### config.mk
export PLATFORM = asap7
export DESIGN_NAME = patch_cam_ctrl_flat
export DESIGN_NICKNAME = d
export VERILOG_FILES = /design/src/rtl/patch_cam_ctrl_if.sv /design/src/rtl/patch_cam_ctrl.sv /design/src/flat_wrapper.sv
export SDC_FILE = /design/constraint.sdc
export NUM_CORES = 1
export LEC_CHECK = 0
export ABC_CLOCK_PERIOD_IN_PS = 341
export BUFFER_PORTS_ARGS = -buffer_cell BUFx2_ASAP7_75t_R
export CAP_MARGIN = 20
export CORE_ASPECT_RATIO = 0.9
export CORE_MARGIN = 1
export CORE_UTILIZATION = 50
export CORNER = BC
export DETAILED_ROUTE_END_ITERATION = 8
export GPL_TIMING_DRIVEN = 0
export PLACE_DENSITY = 0.72
export SLEW_MARGIN = 10
export SYNTH_ARGS = -nofsm -noshare
export SYNTH_HDL_FRONTEND = slang
export SYNTH_SLANG_ARGS = --single-unit
export TNS_END_PERCENT = 50
### constraint.sdc
# times in ps, capacitances in fF
create_clock -name mclk -period 341 [get_ports mclk]
set_input_delay 0 -clock mclk [delete_from_list [all_inputs] [get_ports mclk]]
set_output_delay 0 -clock mclk [all_outputs]
set_load 0.5 [all_outputs]
### src/rtl/patch_cam_ctrl_if.sv
// Config-bus write port and CAM write port of the patch CAM sequencer.
interface patch_cam_ctrl_if;
  logic [15:0] config_addr;
  logic [15:0] config_data;
  logic        config_strobe;
  logic [22:0] cam_din;
  logic [22:0] cam_data_mask;
  logic        cam_we;
  logic [5:0]  cam_wr_addr;
  logic        cam_busy;

  modport master (output config_addr, config_data, config_strobe, cam_busy,
                  input  cam_din, cam_data_mask, cam_we, cam_wr_addr);
  modport slave  (input  config_addr, config_data, config_strobe, cam_busy,
                  output cam_din, cam_data_mask, cam_we, cam_wr_addr);
endinterface

### src/rtl/patch_cam_ctrl.sv
// Patch CAM write sequencer: staging registers, one-deep request slot, clear-all sweep.
// Optional per-entry valid map is built when PATCH_CAM_VALID_EN is defined.
module patch_cam_ctrl #(
  parameter int unsigned WRITE_CYCLES = 16,
  parameter logic [22:0] CLEAR_ADDR   = 23'h7FFFFF,
  parameter logic [15:0] BASE_ADDR    = 16'h7000
) (
  input  logic            mclk,
  input  logic            reset,
  patch_cam_ctrl_if.slave bus,
  output logic            lookup_enable,
  output logic            ctrl_busy,
  output logic            overrun,
  output logic [15:0]     write_count,
  output logic [63:0]     entry_valid
);
  localparam int unsigned AW = 23;
  localparam int unsigned IW = 6;
  localparam int unsigned NE = 64;
  localparam int unsigned CW = $clog2(WRITE_CYCLES + 1);
  localparam logic [CW-1:0] CNT_LOAD = CW'(WRITE_CYCLES - 1);
  localparam logic [IW-1:0] LAST_IDX = IW'(NE - 1);

  typedef enum logic [2:0] {IDLE, ISSUE, WAIT, CLR_ISSUE, CLR_WAIT} state_e;
  typedef struct packed {
    logic [AW-1:0] addr;
    logic [AW-1:0] mask;
    logic [IW-1:0] idx;
  } req_t;

  state_e        state_q, state_d;
  logic [AW-1:0] stg_addr_q, stg_addr_d, stg_mask_q, stg_mask_d;
  req_t          cur_q, cur_d, pend_q, pend_d;
  logic          pend_vld_q, pend_vld_d, clr_req_q, clr_req_d;
  logic [IW-1:0] clr_idx_q, clr_idx_d;
  logic [CW-1:0] cnt_q, cnt_d;
  logic [AW-1:0] din_q, din_d, dmask_q, dmask_d;
  logic          we_q, we_d;
  logic [IW-1:0] waddr_q, waddr_d;
  logic          lookup_q, lookup_d, busy_q, busy_d, overrun_q, overrun_d;
  logic [15:0]   wcount_q, wcount_d;
`ifdef PATCH_CAM_VALID_EN
  logic [NE-1:0] valid_q, valid_d;
`endif

  logic [15:0] reg_off_c;
  logic        wr_alo_c, wr_ahi_c, wr_mlo_c, wr_mhi_c, trig_c, ctl_c, trig_used_c;
  req_t        new_req_c;

  // Register decode relative to the config base
  assign reg_off_c = bus.config_addr - BASE_ADDR;
  assign wr_alo_c  = bus.config_strobe && (reg_off_c == 16'd0);
  assign wr_ahi_c  = bus.config_strobe && (reg_off_c == 16'd1);
  assign wr_mlo_c  = bus.config_strobe && (reg_off_c == 16'd2);
  assign wr_mhi_c  = bus.config_strobe && (reg_off_c == 16'd3);
  assign trig_c    = bus.config_strobe && (reg_off_c == 16'd4);
  assign ctl_c     = bus.config_strobe && (reg_off_c == 16'd5);
  assign new_req_c = '{addr: stg_addr_q, mask: stg_mask_q, idx: bus.config_data[IW-1:0]};

  always_comb begin
    state_d     = state_q;
    stg_addr_d  = stg_addr_q;
    stg_mask_d  = stg_mask_q;
    cur_d       = cur_q;
    pend_d      = pend_q;
    pend_vld_d  = pend_vld_q;
    clr_req_d   = clr_req_q;
    clr_idx_d   = clr_idx_q;
    cnt_d       = cnt_q;
    din_d       = din_q;
    dmask_d     = dmask_q;
    we_d        = 1'b0;
    waddr_d     = waddr_q;
    overrun_d   = overrun_q;
    wcount_d    = wcount_q;
    trig_used_c = 1'b0;
`ifdef PATCH_CAM_VALID_EN
    valid_d     = valid_q;
`endif

    if (wr_alo_c) stg_addr_d[15:0]  = bus.config_data;
    if (wr_ahi_c) stg_addr_d[22:16] = bus.config_data[6:0];
    if (wr_mlo_c) stg_mask_d[15:0]  = bus.config_data;
    if (wr_mhi_c) stg_mask_d[22:16] = bus.config_data[6:0];

    unique case (state_q)
      IDLE: begin
        if (clr_req_q || (ctl_c && bus.config_data[0])) begin
          state_d   = CLR_ISSUE;
          clr_req_d = 1'b0;
          clr_idx_d = '0;
        end else if (pend_vld_q) begin
          // Slot drains into the active request, so a same-cycle trigger refills it
          cur_d       = pend_q;
          pend_vld_d  = 1'b0;
          state_d     = ISSUE;
        end else if (trig_c) begin
          cur_d       = new_req_c;
          trig_used_c = 1'b1;
          state_d     = ISSUE;
        end
      end
      ISSUE: begin
        we_d    = 1'b1;
        din_d   = cur_q.addr;
        dmask_d = cur_q.mask;
        waddr_d = cur_q.idx;
        cnt_d   = CNT_LOAD;
        state_d = WAIT;
      end
      WAIT: begin
        if (cnt_q != '0) begin
          cnt_d = cnt_q - CW'(1);
        end else if (!bus.cam_busy) begin
          wcount_d = wcount_q + 16'd1;
`ifdef PATCH_CAM_VALID_EN
          valid_d[cur_q.idx] = 1'b1;
`endif
          if (clr_req_q) begin
            state_d   = CLR_ISSUE;
            clr_req_d = 1'b0;
            clr_idx_d = '0;
          end else begin
            state_d = IDLE;
          end
        end
      end
      CLR_ISSUE: begin
        we_d    = 1'b1;
        din_d   = CLEAR_ADDR;
        dmask_d = '0;
        waddr_d = clr_idx_q;
        cnt_d   = CNT_LOAD;
        state_d = CLR_WAIT;
      end
      CLR_WAIT: begin
        if (cnt_q != '0) begin
          cnt_d = cnt_q - CW'(1);
        end else if (!bus.cam_busy) begin
          wcount_d = wcount_q + 16'd1;
`ifdef PATCH_CAM_VALID_EN
          valid_d[clr_idx_q] = 1'b0;
`endif
          if (clr_idx_q == LAST_IDX) begin
            state_d = IDLE;
          end else begin
            clr_idx_d = clr_idx_q + IW'(1);
            state_d   = CLR_ISSUE;
          end
        end
      end
      default: state_d = IDLE;
    endcase

    // Triggers not consumed directly go to the slot or are dropped
    if (trig_c && !trig_used_c) begin
      if (!pend_vld_d) begin
        pend_d     = new_req_c;
        pend_vld_d = 1'b1;
      end else begin
        overrun_d = 1'b1;
      end
    end

    // Clear request during a single write is deferred to its completion
    if (ctl_c && bus.config_data[0] && (state_q == ISSUE || state_q == WAIT) &&
        (state_d != CLR_ISSUE))
      clr_req_d = 1'b1;
    if (ctl_c && bus.config_data[1]) overrun_d = 1'b0;

    lookup_d = !(state_d == CLR_ISSUE || state_d == CLR_WAIT);
    busy_d   = (state_d != IDLE) || pend_vld_d || clr_req_d;
  end

  always_ff @(posedge mclk or negedge reset) begin
    if (!reset) begin
      state_q    <= IDLE;
      stg_addr_q <= '0;
      stg_mask_q <= '0;
      cur_q      <= '0;
      pend_q     <= '0;
      pend_vld_q <= 1'b0;
      clr_req_q  <= 1'b0;
      clr_idx_q  <= '0;
      cnt_q      <= '0;
      din_q      <= '0;
      dmask_q    <= '0;
      we_q       <= 1'b0;
      waddr_q    <= '0;
      lookup_q   <= 1'b1;
      busy_q     <= 1'b0;
      overrun_q  <= 1'b0;
      wcount_q   <= '0;
`ifdef PATCH_CAM_VALID_EN
      valid_q    <= '0;
`endif
    end else begin
      state_q    <= state_d;
      stg_addr_q <= stg_addr_d;
      stg_mask_q <= stg_mask_d;
      cur_q      <= cur_d;
      pend_q     <= pend_d;
      pend_vld_q <= pend_vld_d;
      clr_req_q  <= clr_req_d;
      clr_idx_q  <= clr_idx_d;
      cnt_q      <= cnt_d;
      din_q      <= din_d;
      dmask_q    <= dmask_d;
      we_q       <= we_d;
      waddr_q    <= waddr_d;
      lookup_q   <= lookup_d;
      busy_q     <= busy_d;
      overrun_q  <= overrun_d;
      wcount_q   <= wcount_d;
`ifdef PATCH_CAM_VALID_EN
      valid_q    <= valid_d;
`endif
    end
  end

  assign bus.cam_din       = din_q;
  assign bus.cam_data_mask = dmask_q;
  assign bus.cam_we        = we_q;
  assign bus.cam_wr_addr   = waddr_q;
  assign lookup_enable     = lookup_q;
  assign ctrl_busy         = busy_q;
  assign overrun           = overrun_q;
  assign write_count       = wcount_q;
`ifdef PATCH_CAM_VALID_EN
  assign entry_valid = valid_q;
`else
  assign entry_valid = '0;
`endif
endmodule

### src/flat_wrapper.sv
// flat-port wrapper written by rule: the top's interface ports become plain ports
module patch_cam_ctrl_flat 
#(
  parameter int unsigned WRITE_CYCLES = 16,
  parameter logic [22:0] CLEAR_ADDR   = 23'h7FFFFF,
  parameter logic [15:0] BASE_ADDR    = 16'h7000
)
  (mclk, reset, lookup_enable, ctrl_busy, overrun, write_count, entry_valid, bus_config_addr, bus_config_data, bus_config_strobe, bus_cam_busy, bus_cam_din, bus_cam_data_mask, bus_cam_we, bus_cam_wr_addr);
  patch_cam_ctrl_if bus_i ();
  input  logic mclk;
  input  logic reset;
  output logic lookup_enable;
  output logic ctrl_busy;
  output logic overrun;
  output logic [15:0] write_count;
  output logic [63:0] entry_valid;
  input wire logic [$bits(bus_i.config_addr)-1:0] bus_config_addr;
  input wire logic [$bits(bus_i.config_data)-1:0] bus_config_data;
  input wire logic [$bits(bus_i.config_strobe)-1:0] bus_config_strobe;
  input wire logic [$bits(bus_i.cam_busy)-1:0] bus_cam_busy;
  output wire logic [$bits(bus_i.cam_din)-1:0] bus_cam_din;
  output wire logic [$bits(bus_i.cam_data_mask)-1:0] bus_cam_data_mask;
  output wire logic [$bits(bus_i.cam_we)-1:0] bus_cam_we;
  output wire logic [$bits(bus_i.cam_wr_addr)-1:0] bus_cam_wr_addr;
  assign bus_i.config_addr = bus_config_addr;
  assign bus_i.config_data = bus_config_data;
  assign bus_i.config_strobe = bus_config_strobe;
  assign bus_i.cam_busy = bus_cam_busy;
  assign bus_cam_din = bus_i.cam_din;
  assign bus_cam_data_mask = bus_i.cam_data_mask;
  assign bus_cam_we = bus_i.cam_we;
  assign bus_cam_wr_addr = bus_i.cam_wr_addr;
  patch_cam_ctrl #(.WRITE_CYCLES(WRITE_CYCLES), .CLEAR_ADDR(CLEAR_ADDR), .BASE_ADDR(BASE_ADDR)) u_core (.mclk(mclk), .reset(reset), .bus(bus_i), .lookup_enable(lookup_enable), .ctrl_busy(ctrl_busy), .overrun(overrun), .write_count(write_count), .entry_valid(entry_valid));
endmodule
### asap7_excerpts/config.mk
# Excerpt of asap7/config.mk
# The design's config.mk overrides what is set with ?=.
export DONT_USE_CELLS          = *x1p*_ASAP7* *xp*_ASAP7*
export DONT_USE_CELLS          += SDF* ICG*
export MIN_ROUTING_LAYER       ?= M2
export MIN_CLK_ROUTING_LAYER   ?= M4
export MAX_ROUTING_LAYER       ?= M7
### asap7_excerpts/tech.lef
# Excerpt of asap7/lef/asap7_tech_1x_201209.lef
LAYER M1
  TYPE ROUTING ;
  DIRECTION VERTICAL ;
  PITCH 0.036 ;
  WIDTH 0.018 ;
END M1
LAYER M2
  TYPE ROUTING ;
  DIRECTION HORIZONTAL ;
  WIDTH 0.018 ;
  PITCH 0.045 0.036 ;
END M2
LAYER M3
  TYPE ROUTING ;
  DIRECTION VERTICAL ;
  PITCH 0.036 ;
  WIDTH 0.018 ;
END M3
LAYER M4
  TYPE ROUTING ;
  DIRECTION HORIZONTAL ;
  PITCH 0.048 ;
  WIDTH 0.024 ;
END M4
LAYER M5
  TYPE ROUTING ;
  DIRECTION VERTICAL ;
  PITCH 0.048 ;
  WIDTH 0.024 ;
END M5
LAYER M6
  TYPE ROUTING ;
  DIRECTION HORIZONTAL ;
  PITCH 0.064 ;
  WIDTH 0.032 ;
END M6
LAYER M7
  TYPE ROUTING ;
  DIRECTION VERTICAL ;
  PITCH 0.064 ;
  WIDTH 0.032 ;
  TYPE ROUTING ;
  DIRECTION VERTICAL ;
END M7
# Excerpt of asap7/lef/asap7sc7p5t_28_R_1x_220121a.lef
SITE asap7sc7p5t
  CLASS CORE ;
  SIZE 0.054 BY 0.270 ;
END asap7sc7p5t
### asap7_excerpts/setRC.tcl
# Excerpt of asap7/setRC.tcl
# Resistance in kohm and capacitance in fF, per um of wire. Final timing uses extracted values instead.
set_layer_rc -layer M2 -resistance 4.62311E-02 -capacitance 1.84542E-01
set_layer_rc -layer M3 -resistance 3.63251E-02 -capacitance 1.53955E-01
set_layer_rc -layer M4 -resistance 2.03083E-02 -capacitance 1.89434E-01
set_layer_rc -layer M5 -resistance 1.93005E-02 -capacitance 1.71593E-01
set_layer_rc -layer M6 -resistance 1.18619E-02 -capacitance 1.76146E-01
set_layer_rc -layer M7 -resistance 1.25311E-02 -capacitance 1.47030E-01
set_wire_rc -signal -resistance 3.23151E-02 -capacitance 1.73323E-01
set_wire_rc -clock -resistance 5.13971E-02 -capacitance 1.44549E-01
### asap7_excerpts/cells.lib
/* An excerpt, not the whole library; the values are those that the flow read. It holds, for a
   selection of cell families, the type with the most instances after synthesis. Some cells of the
   worst setup path after synthesis are included. Delay tables are given for some arcs of that path.
   Further tables are examples, with their first few index points only. All files have the units and
   conditions of the first. Other cells, attributes and tables are omitted. */
/* asap7/lib/NLDM/asap7sc7p5t_INVBUF_RVT_FF_nldm_220122.lib.gz */
library (asap7sc7p5t_INVBUF_RVT_FF_nldm_211120) {
  delay_model : table_lookup;
  capacitive_load_unit (1,ff);
  leakage_power_unit : "1pW";
  time_unit : "1ps";
  voltage_unit : "1V";
  nom_temperature : 0;
  nom_voltage : 0.77;
  operating_conditions (PVT_0P77V_0C) {
    process : 1;
    temperature : 0;
    voltage : 0.77;
  }
  lu_table_template (delay_template_7x7_x1) {
    variable_1 : input_net_transition;
    variable_2 : total_output_net_capacitance;
  }
  cell (BUFx2_ASAP7_75t_R) {
    area : 0.0729;
    leakage_power () {
      value : 86.9786;
    }
    pin (Y) {
      direction : output;
      function : "A";
    }
    pin (A) {
      direction : input;
      capacitance : 0.577042;
    }
  }
  cell (BUFx6f_ASAP7_75t_R) {
    area : 0.1458;
    pin (Y) {
      direction : output;
      function : "A";
      timing () {
        related_pin : "A";
        timing_sense : positive_unate;
        timing_type : combinational;
        cell_fall (delay_template_7x7_x1) {
          index_1 ("5, 10, 20, 40, 80, 160, 320");
          index_2 ("2.88, 5.76, 11.52, 23.04, 46.08, 92.16, 184.32");
          values ( \
            "11.6621, 13.293, 16.0337, 20.8956, 30.1405, 48.369, 84.7359", \
            "13.3651, 14.9841, 17.745, 22.5971, 31.841, 50.0699, 86.4332", \
            "16.4406, 18.0847, 20.795, 25.6444, 34.9128, 53.1437, 89.5148", \
            "20.8547, 22.59, 25.426, 30.38, 39.6808, 57.9089, 94.2168", \
            "27.0463, 28.9333, 31.9833, 37.1106, 46.4456, 64.7215, 101.006", \
            "35.7222, 37.8226, 41.1084, 46.4533, 55.8543, 74.0139, 110.301", \
            "48.2373, 50.5824, 54.2681, 60.1279, 69.7688, 87.9994, 124.265" \
          );
        }
      }
    }
    pin (A) {
      direction : input;
      capacitance : 1.33316;
    }
  }
  cell (INVx1_ASAP7_75t_R) {
    area : 0.04374;
    leakage_power () {
      value : 32.6162;
    }
    pin (Y) {
      direction : output;
      function : "!A";
    }
    pin (A) {
      direction : input;
      capacitance : 0.683716;
    }
  }
}
/* asap7/lib/NLDM/asap7sc7p5t_SIMPLE_RVT_FF_nldm_211120.lib.gz */
library (asap7sc7p5t_SIMPLE_RVT_FF_nldm_250407) {
  lu_table_template (delay_template_7x7) {
    variable_1 : input_net_transition;
    variable_2 : total_output_net_capacitance;
  }
  cell (NAND2x1_ASAP7_75t_R) {
    area : 0.08748;
    cell_leakage_power : 73.0228;
    leakage_power () {
      value : 73.0228;
    }
    pin (Y) {
      direction : output;
      function : "(!A) + (!B)";
    }
    pin (A) {
      direction : input;
      capacitance : 1.07898;
    }
    pin (B) {
      direction : input;
      capacitance : 1.08055;
    }
  }
  cell (NAND3x2_ASAP7_75t_R) {
    area : 0.2916;
    pin (Y) {
      direction : output;
      function : "(!A) + (!B) + (!C)";
      timing () {
        related_pin : "B";
        timing_sense : negative_unate;
        timing_type : combinational;
        cell_fall (delay_template_7x7) {
          index_1 ("5, 10, 20, 40, 80, 160, 320");
          index_2 ("1.44, 2.88, 5.76, 11.52, 23.04, 46.08, 92.16");
          values ( \
            "6.70384, 8.19739, 11.1113, 16.8611, 28.3065, 51.1328, 96.7746", \
            "7.62916, 9.27644, 12.2287, 17.9945, 29.4363, 52.2965, 97.9232", \
            "8.81468, 10.7152, 14.0935, 20.1133, 31.5997, 54.4493, 100.083", \
            "10.2398, 12.6582, 16.7578, 23.6721, 35.833, 58.747, 104.416", \
            "11.2397, 14.5399, 19.9909, 28.6726, 42.7981, 67.2126, 113.017", \
            "10.6397, 15.2483, 22.676, 34.3928, 52.5112, 81.1263, 130.014", \
            "6.48478, 12.7535, 22.937, 38.9203, 63.1766, 99.9135, 157.82" \
          );
        }
      }
    }
    pin (A) {
      direction : input;
      capacitance : 2.8911;
    }
    pin (B) {
      direction : input;
      capacitance : 2.82094;
    }
    pin (C) {
      direction : input;
      capacitance : 2.6173;
    }
  }
}
/* asap7/lib/NLDM/asap7sc7p5t_SEQ_RVT_FF_nldm_220123.lib */
library (asap7sc7p5t_SEQ_RVT_FF_nldm_220123) {
  power_lut_template (passive_power_template_7x1) {
    variable_1 : input_transition_time;
  }
  cell (DFFASRHQNx1_ASAP7_75t_R) {
    area : 0.37908;
    leakage_power () {
      value : 190.671;
    }
    pin (QN) {
      direction : output;
      function : "IQN";
    }
    pin (CLK) {
      direction : input;
      capacitance : 0.503152;
      internal_power () {
        when : "(!D * !RESETN * !SETN * !QN)";
        rise_power (passive_power_template_7x1) {
          index_1 ("5, 10");
          values ( \
            "0.3345, 0.32966" \
          );
        }
      }
    }
    pin (D) {
      direction : input;
      capacitance : 0.623429;
    }
    pin (RESETN) {
      direction : input;
      capacitance : 0.802909;
    }
    pin (SETN) {
      direction : input;
      capacitance : 1.16446;
    }
    ff (IQN,IQNN) {
      clear : "!SETN";
      clocked_on : "CLK";
      next_state : "!D";
      preset : "!RESETN";
    }
  }
}
# Yosys cells after proc, flatten, opt, wreduce, memory -nomap -nowiden
# Cells that the tools add are included.
# word_totals
word_cells,129
inputBits,36
output_inout_bits,136
register_bits,238
# op_classes
n_eq_ne,21
addsub,4
reduce_logical,36
bitwise,4
n_mux,41
# ops
op,n
52-bit 2-to-1 mux,2
23-bit one-hot mux with 2 select lines,2
6-bit 2-to-1 mux,7
16-bit by 2-bit == test with 1-bit output (second input constant),2
16-bit by 3-bit == test with 1-bit output (second input constant),2
3-bit 2-to-1 mux,7
6-bit one-hot mux with 3 select lines,1
16-bit by 1-bit adder with 16-bit output (second input constant),1
16-bit by 1-bit == test with 1-bit output (second input constant),1
16-bit zero test,1
16-bit by 15-bit subtractor with 16-bit output (second input constant),1
1-bit 2-to-1 mux,15
3-bit one-hot mux with 5 select lines,1
6-bit one-hot mux with 2 select lines,1
1-bit logical AND,11
2-bit inequality test (second input constant),5
5-bit one-hot mux with 2 select lines,1
2-bit nonzero test,5
3-bit by 2-bit == test with 1-bit output (second input constant),3
8-bit AND reduction,1
6-bit by 1-bit adder with 6-bit output (second input constant),1
3-bit == test (second input constant),2
6-bit == test (second input constant),1
2-bit by 1-bit inequality test with 1-bit output (second input constant),3
15 further kinds,29

# Longest topological paths before layout
# depth
ltp_word,12
depth_mapped,9
ltp_nobuf,6

# Worst setup path after synthesis
# Ideal clock, no wire load.
# synth_timing
kind,reg2reg
from,reg u_core.cnt_q[0]
to,reg u_core.wcount_q[15] (netlist: u_core.write_count[15])
path_stages_with_launch,8
t_required_ps,325.8
arrival_ps,221.3
setup_ps,15.2
setup_slack_ps,104.5
path_cell_list,DFFASRHQNx1 AND3x2 NAND3x2 OR4x1 BUFx6f OR5x2 OR4x1 XNOR2x1
# synth_via
elab_chain_len,3
# synth_lines
item,line,text
from (decl),patch_cam_ctrl.sv:36,"logic [CW-1:0] cnt_q, cnt_d;"
from (signal assigned),patch_cam_ctrl.sv:206,cnt_q <= cnt_d;
5-bit nonzero test,"patch_cam_ctrl.sv:112, patch_cam_ctrl.sv:137",
1-bit NOT (no line),-,
3-bit AND reduction (no line),-,
to (signal assigned),patch_cam_ctrl.sv:214,wcount_q <= wcount_d;
to (decl),patch_cam_ctrl.sv:41,"logic [15:0] wcount_q, wcount_d;"
# Every way passes these cells.
# A chain may end at the register's enable or synchronous reset.

# Final worst setup path
# layout_timing
from,reg u_core.state_q[0]
to,reg u_core.pend_q[10] (netlist name)
# layout_via
elab_chain_len,5
# layout_lines
item,line,text
from (decl),patch_cam_ctrl.sv:31,"state_e state_q, state_d;"
from (signal assigned),patch_cam_ctrl.sv:198,state_q <= state_d;
3-bit zero test (*),patch_cam_ctrl.sv:86,unique case (state_q)
1-bit 2-to-1 mux,patch_cam_ctrl.sv:86,
1-bit zero test,patch_cam_ctrl.sv:156,if (trig_c && !trig_used_c) begin
1-bit logical AND,patch_cam_ctrl.sv:156,
2-bit AND reduction (no line) (*),-,
to (signal assigned),patch_cam_ctrl.sv:202,pend_q <= pend_d;
to (decl),patch_cam_ctrl.sv:33,"req_t cur_q, cur_d, pend_q, pend_d;"
# Every way passes the cells marked *; elsewhere a longest branch is shown, timed or not.

# Use of the excerpt's cells after synthesis
# synth_cells_by_type
lib_cell,n,total_area_um2
DFFASRHQNx1,238,90.221
INVx1,190,8.311
NAND2x1,148,12.947
BUFx2,124,9.040
BUFx6f,2,0.292
NAND3x2,1,0.292
other types (35),452,46.117
all cells,1155,167.218

# Worst setup path after synthesis, arc by arc
# Ideal clock, no wire load.
# synth_path_start
kind,reg2reg
launch_clk_at_ps,0.0
# synth_arcs
lib_cell,pins,edges,input_transition_ps,load_cap_fF,arc_delay_ps,out_arrival_ps
DFFASRHQNx1,CLK->QN,rise->rise,0.0,3.30,46.2,46.2
AND3x2,A->Y,rise->rise,29.8,5.59,33.6,79.8
NAND3x2,B->Y,rise->fall,22.9,3.52,11.8,91.6
OR4x1,C->Y,fall->fall,16.4,1.33,29.5,121.0
BUFx6f,A->Y,fall->fall,13.4,6.85,16.6,137.6
OR5x2,D->Y,fall->fall,9.3,3.18,43.3,180.9
OR4x1,C->Y,fall->fall,18.8,1.70,31.2,212.0
XNOR2x1,B->Y,fall->rise,15.0,0.62,9.3,221.3
# synth_capture
arrival_ps,221.3
t_required_ps,325.8
setup_slack_ps,104.5

==> metrics <==
most common flop cell mapped by yosys=DFFASRHQNx1; Min-Delay Path Class=input port to flip-flop; post-route ant nets=0; fin. max-slew vios=0; num ports=172; chip width=21.3 um; WP data arrival=316 ps; Worst-Skew Late Latency=74 ps; layout overhead on the synthesized area=25.6%; Relative slew margins=19.7%; CTS Hold Buffers Added=136; nets=1,765; fmax=3880 MHz; number of post-CTS setup repair buffers=0; min cycle time layout=258 ps; maximum VDD drop=4.64 mV; Num CTS Buffers=28; CP cell instances=BUFx2 -> AND4x1 -> OA31x2 -> AO21x1 -> NAND2x1 -> BUFx2 -> BUFx2 -> NAND2x1 -> OA21x2; Worst path most repeated cell=BUFx2; first-pass GRT wire length=5480 um; Critical R2R Launch=u_core.state_q[0]; FF-to-FF path depth=9; crit share post-route=75.6%; Ys Warns=1; pwr dens=8280 nW/um^2; WS Path Type=flip-flop to flip-flop; Initial Util=51.1%; initial DRC count=278; status=completed; Top delay family on crit path=buffers and inverters; CTS Sinks=238; Slowest-stage cell, CP=DFFASRHQNx1; post-synthesis register bit count=238; crit-path max FO=10; sequential-to-total area share from yosys stat=54.0%; RSZ-0062 raised after global routing=false; Buf/Inv on CP=3; M4 usage=2.21%; reg2reg end=u_core.pend_q[10]; synthesized area=167 um^2; worst slew pin tran=257 ps; row cnt=63; DP Wirelength=2440 um; setup_tns=0 ps; placed cells=1,688; fin area=210 um^2; Clock Tree Buf Depth=3; htree depth=1; Fin. Hold Viols=0; RePlAce Congestion=0.563; CTS tree=done; Die Ht=19.3 um; vias in the first global route=11,022; Hold Startpoint=bus_config_data[2]; gr usage total=10.1%; Routed WL=3470 um; root buffer cell=BUFx4; crit start category=flip-flop; final setup fails=0; Core Area=327 um^2; layout cell share with drive strength beyond 1=35.1%; Pre-antenna DRT Iters=4; Worst path max stage delay=38 ps; Data required, critical path=399 ps; buffers added on ports=105; fillers=1,702; CP Capture Type=flip-flop; Residual DRC=0; Post-Syn Instances=1,155; clk slew on worst S/H paths=12 ps; M2 Use GR=25.0%; WHS Path Cells=6; distinct cell type count after synthesis=41; Placed Area=192 um^2; Post-synth ARST share=100%; most area-consuming cells after synthesis=DFFASRHQNx1 54%, NAND2x1 7.7%, AO21x1 5.6%; Finished Layout Cells=1,875; largest net degree at the start of global routing=85; flop-to-flop setup slack=83 ps; Worst Clk Skew=5.40 ps; LEAKAGE=123 nW; die footprint=412 um^2; max-cap viol count=0; GR Util M3=20.2%; Overflow after GRT=0; routed vias=12,010; Top Usage Layer GRT=M2; post-synth top area cell=DFFASRHQNx1; post-DR vias/cell=6.41; Mean Syn Cell Area=0.145 um^2; Synth top area share=54.0%; number of diodes=0; worst hold endpoint=u_core.stg_addr_q[2]; Routed wire per std cell=1.85 um
worst max path at each step:
stage	startpoint	cells after the start	endpoint	slack (ps)
CTS	u_core.cnt_q[0]	7	u_core.write_count[15]	90
floorplan	u_core.cnt_q[0]	7	u_core.write_count[15]	105
global placement	reset	1	u_core.lookup_enable	-41
finish	u_core.state_q[0]	9	u_core.pend_q[10]	83
detailed placement	u_core.cnt_q[0]	7	u_core.write_count[15]	91
global route	u_core.state_q[0]	9	u_core.pend_q[10]	81
layout make-up:
type                    instances  area (um^2)  share of cell area [%]
multi-input cells             593         58.7                    28.0
repair buffers                244         18.5                    8.79
clock buffers                  49         7.19                    3.42
clock inverters                 1        0.321                   0.153
well taps                     126         3.67                    1.75
plain buffers                 132         9.86                    4.69
flip-flops and latches        238         90.2                    43.0
tie cells                     302         13.2                    6.29
inverters                     190         8.31                    3.96
per-stage QoR:
stage	worst slack, ps	hold slack, ps	total power [mW]	util, %
after floorplan	105	-25.8	0.794	-
final	83.0	3.66	1.74	64.2
after CTS	90.1	0.387	1.74	64.2
after global routing	81.3	0.430	1.79	64.2
after detailed placement	91.2	14.0	0.834	58.8
after global placement	-41.2	16.8	0.840	58.6
metal layers:
metal / wire length [um] / part of all wire [%] / up-vias
M7: 0 / 0 / -
M6: 0 / 0 / 0
M5: 137 / 4.0 / 0
M4: 381 / 11 / 153
M3: 1670 / 48 / 842
M2: 1280 / 37 / 6530
M1: - / - / 4485
sequential cells by signal, summed over array words and instances (netlist names), 5 cells and up:
signal                    flops
u_core.bus.cam_wr_addr        6
u_core.cur_q                 52
u_core.write_count           16
u_core.stg_addr_q            23
u_core.cnt_q                  5
u_core.bus.cam_data_mask     23
u_core.bus.cam_din           23
u_core.clr_idx_q              6
u_core.pend_q                52
u_core.stg_mask_q            23
layout by cell type (no fill, tap or decap), types with 2 or more instances in the layout:
master / instances
BUFx2: 376
INVx1: 190
AND2x2: 10
BUFx16f: 2
OA21x2: 89
AO21x1: 107
DFFASRHQNx1: 238
NOR2x1: 30
AOI21x1: 9
OAI21x1: 18
OR3x1: 28
OA211x2: 62
BUFx8: 34
OR4x1: 9
OR5x1: 6
NAND2x1: 148
BUFx6f: 3
NOR3x1: 2
AND4x1: 4
XOR2x2: 2
XNOR2x2: 9
AND3x1: 33
OR4x2: 2
OR2x2: 5
TIEHIx1: 238
AOI221x1: 2
BUFx4: 3
TIELOx1: 64
BUFx3: 6
XNOR2x1: 4
power by group:
group          total (mW)  internal (mW)  switching [mW]
clock network       0.892          0.524           0.368
logic               0.120         0.0460          0.0740
registers           0.727          0.727        0.000215
total                1.74           1.30           0.442
worst min-delay path, delay by kind of cell:
kind	cells	cell delay [ps]
buffers and inverters	5	69
AOI/OAI and AO/OA	1	19
synth_stat cells (all sizes together), types with 2 or more instances:
master / n
DFFASRHQN: 238
INV: 190
NAND2: 148
BUF: 132
AO21: 107
OA21: 89
OA211: 62
AND3: 34
NOR2: 30
OR3: 29
OAI21: 18
XNOR2: 13
OR4: 11
AND2: 10
AOI21: 9
OR5: 7
OR2: 6
AND4: 4
XOR2: 3
AOI221: 2
NOR3: 2
kinds of logic after synthesis:
| family | count (synthesis) | share of synthesized area [%] |
|---|---|---|
| other | 2 | 0.0523 |
| xor gates and xnor gates | 16 | 1.58 |
| AOI/OAI and AO/OA | 293 | 18.1 |
| buffers and inverters | 322 | 10.9 |
| adders and majority gates | 1 | 0.0785 |
| DFF | 238 | 54.0 |
| and+or+nand+nor | 283 | 15.4 |
Power figures use the tool's default switching activity.
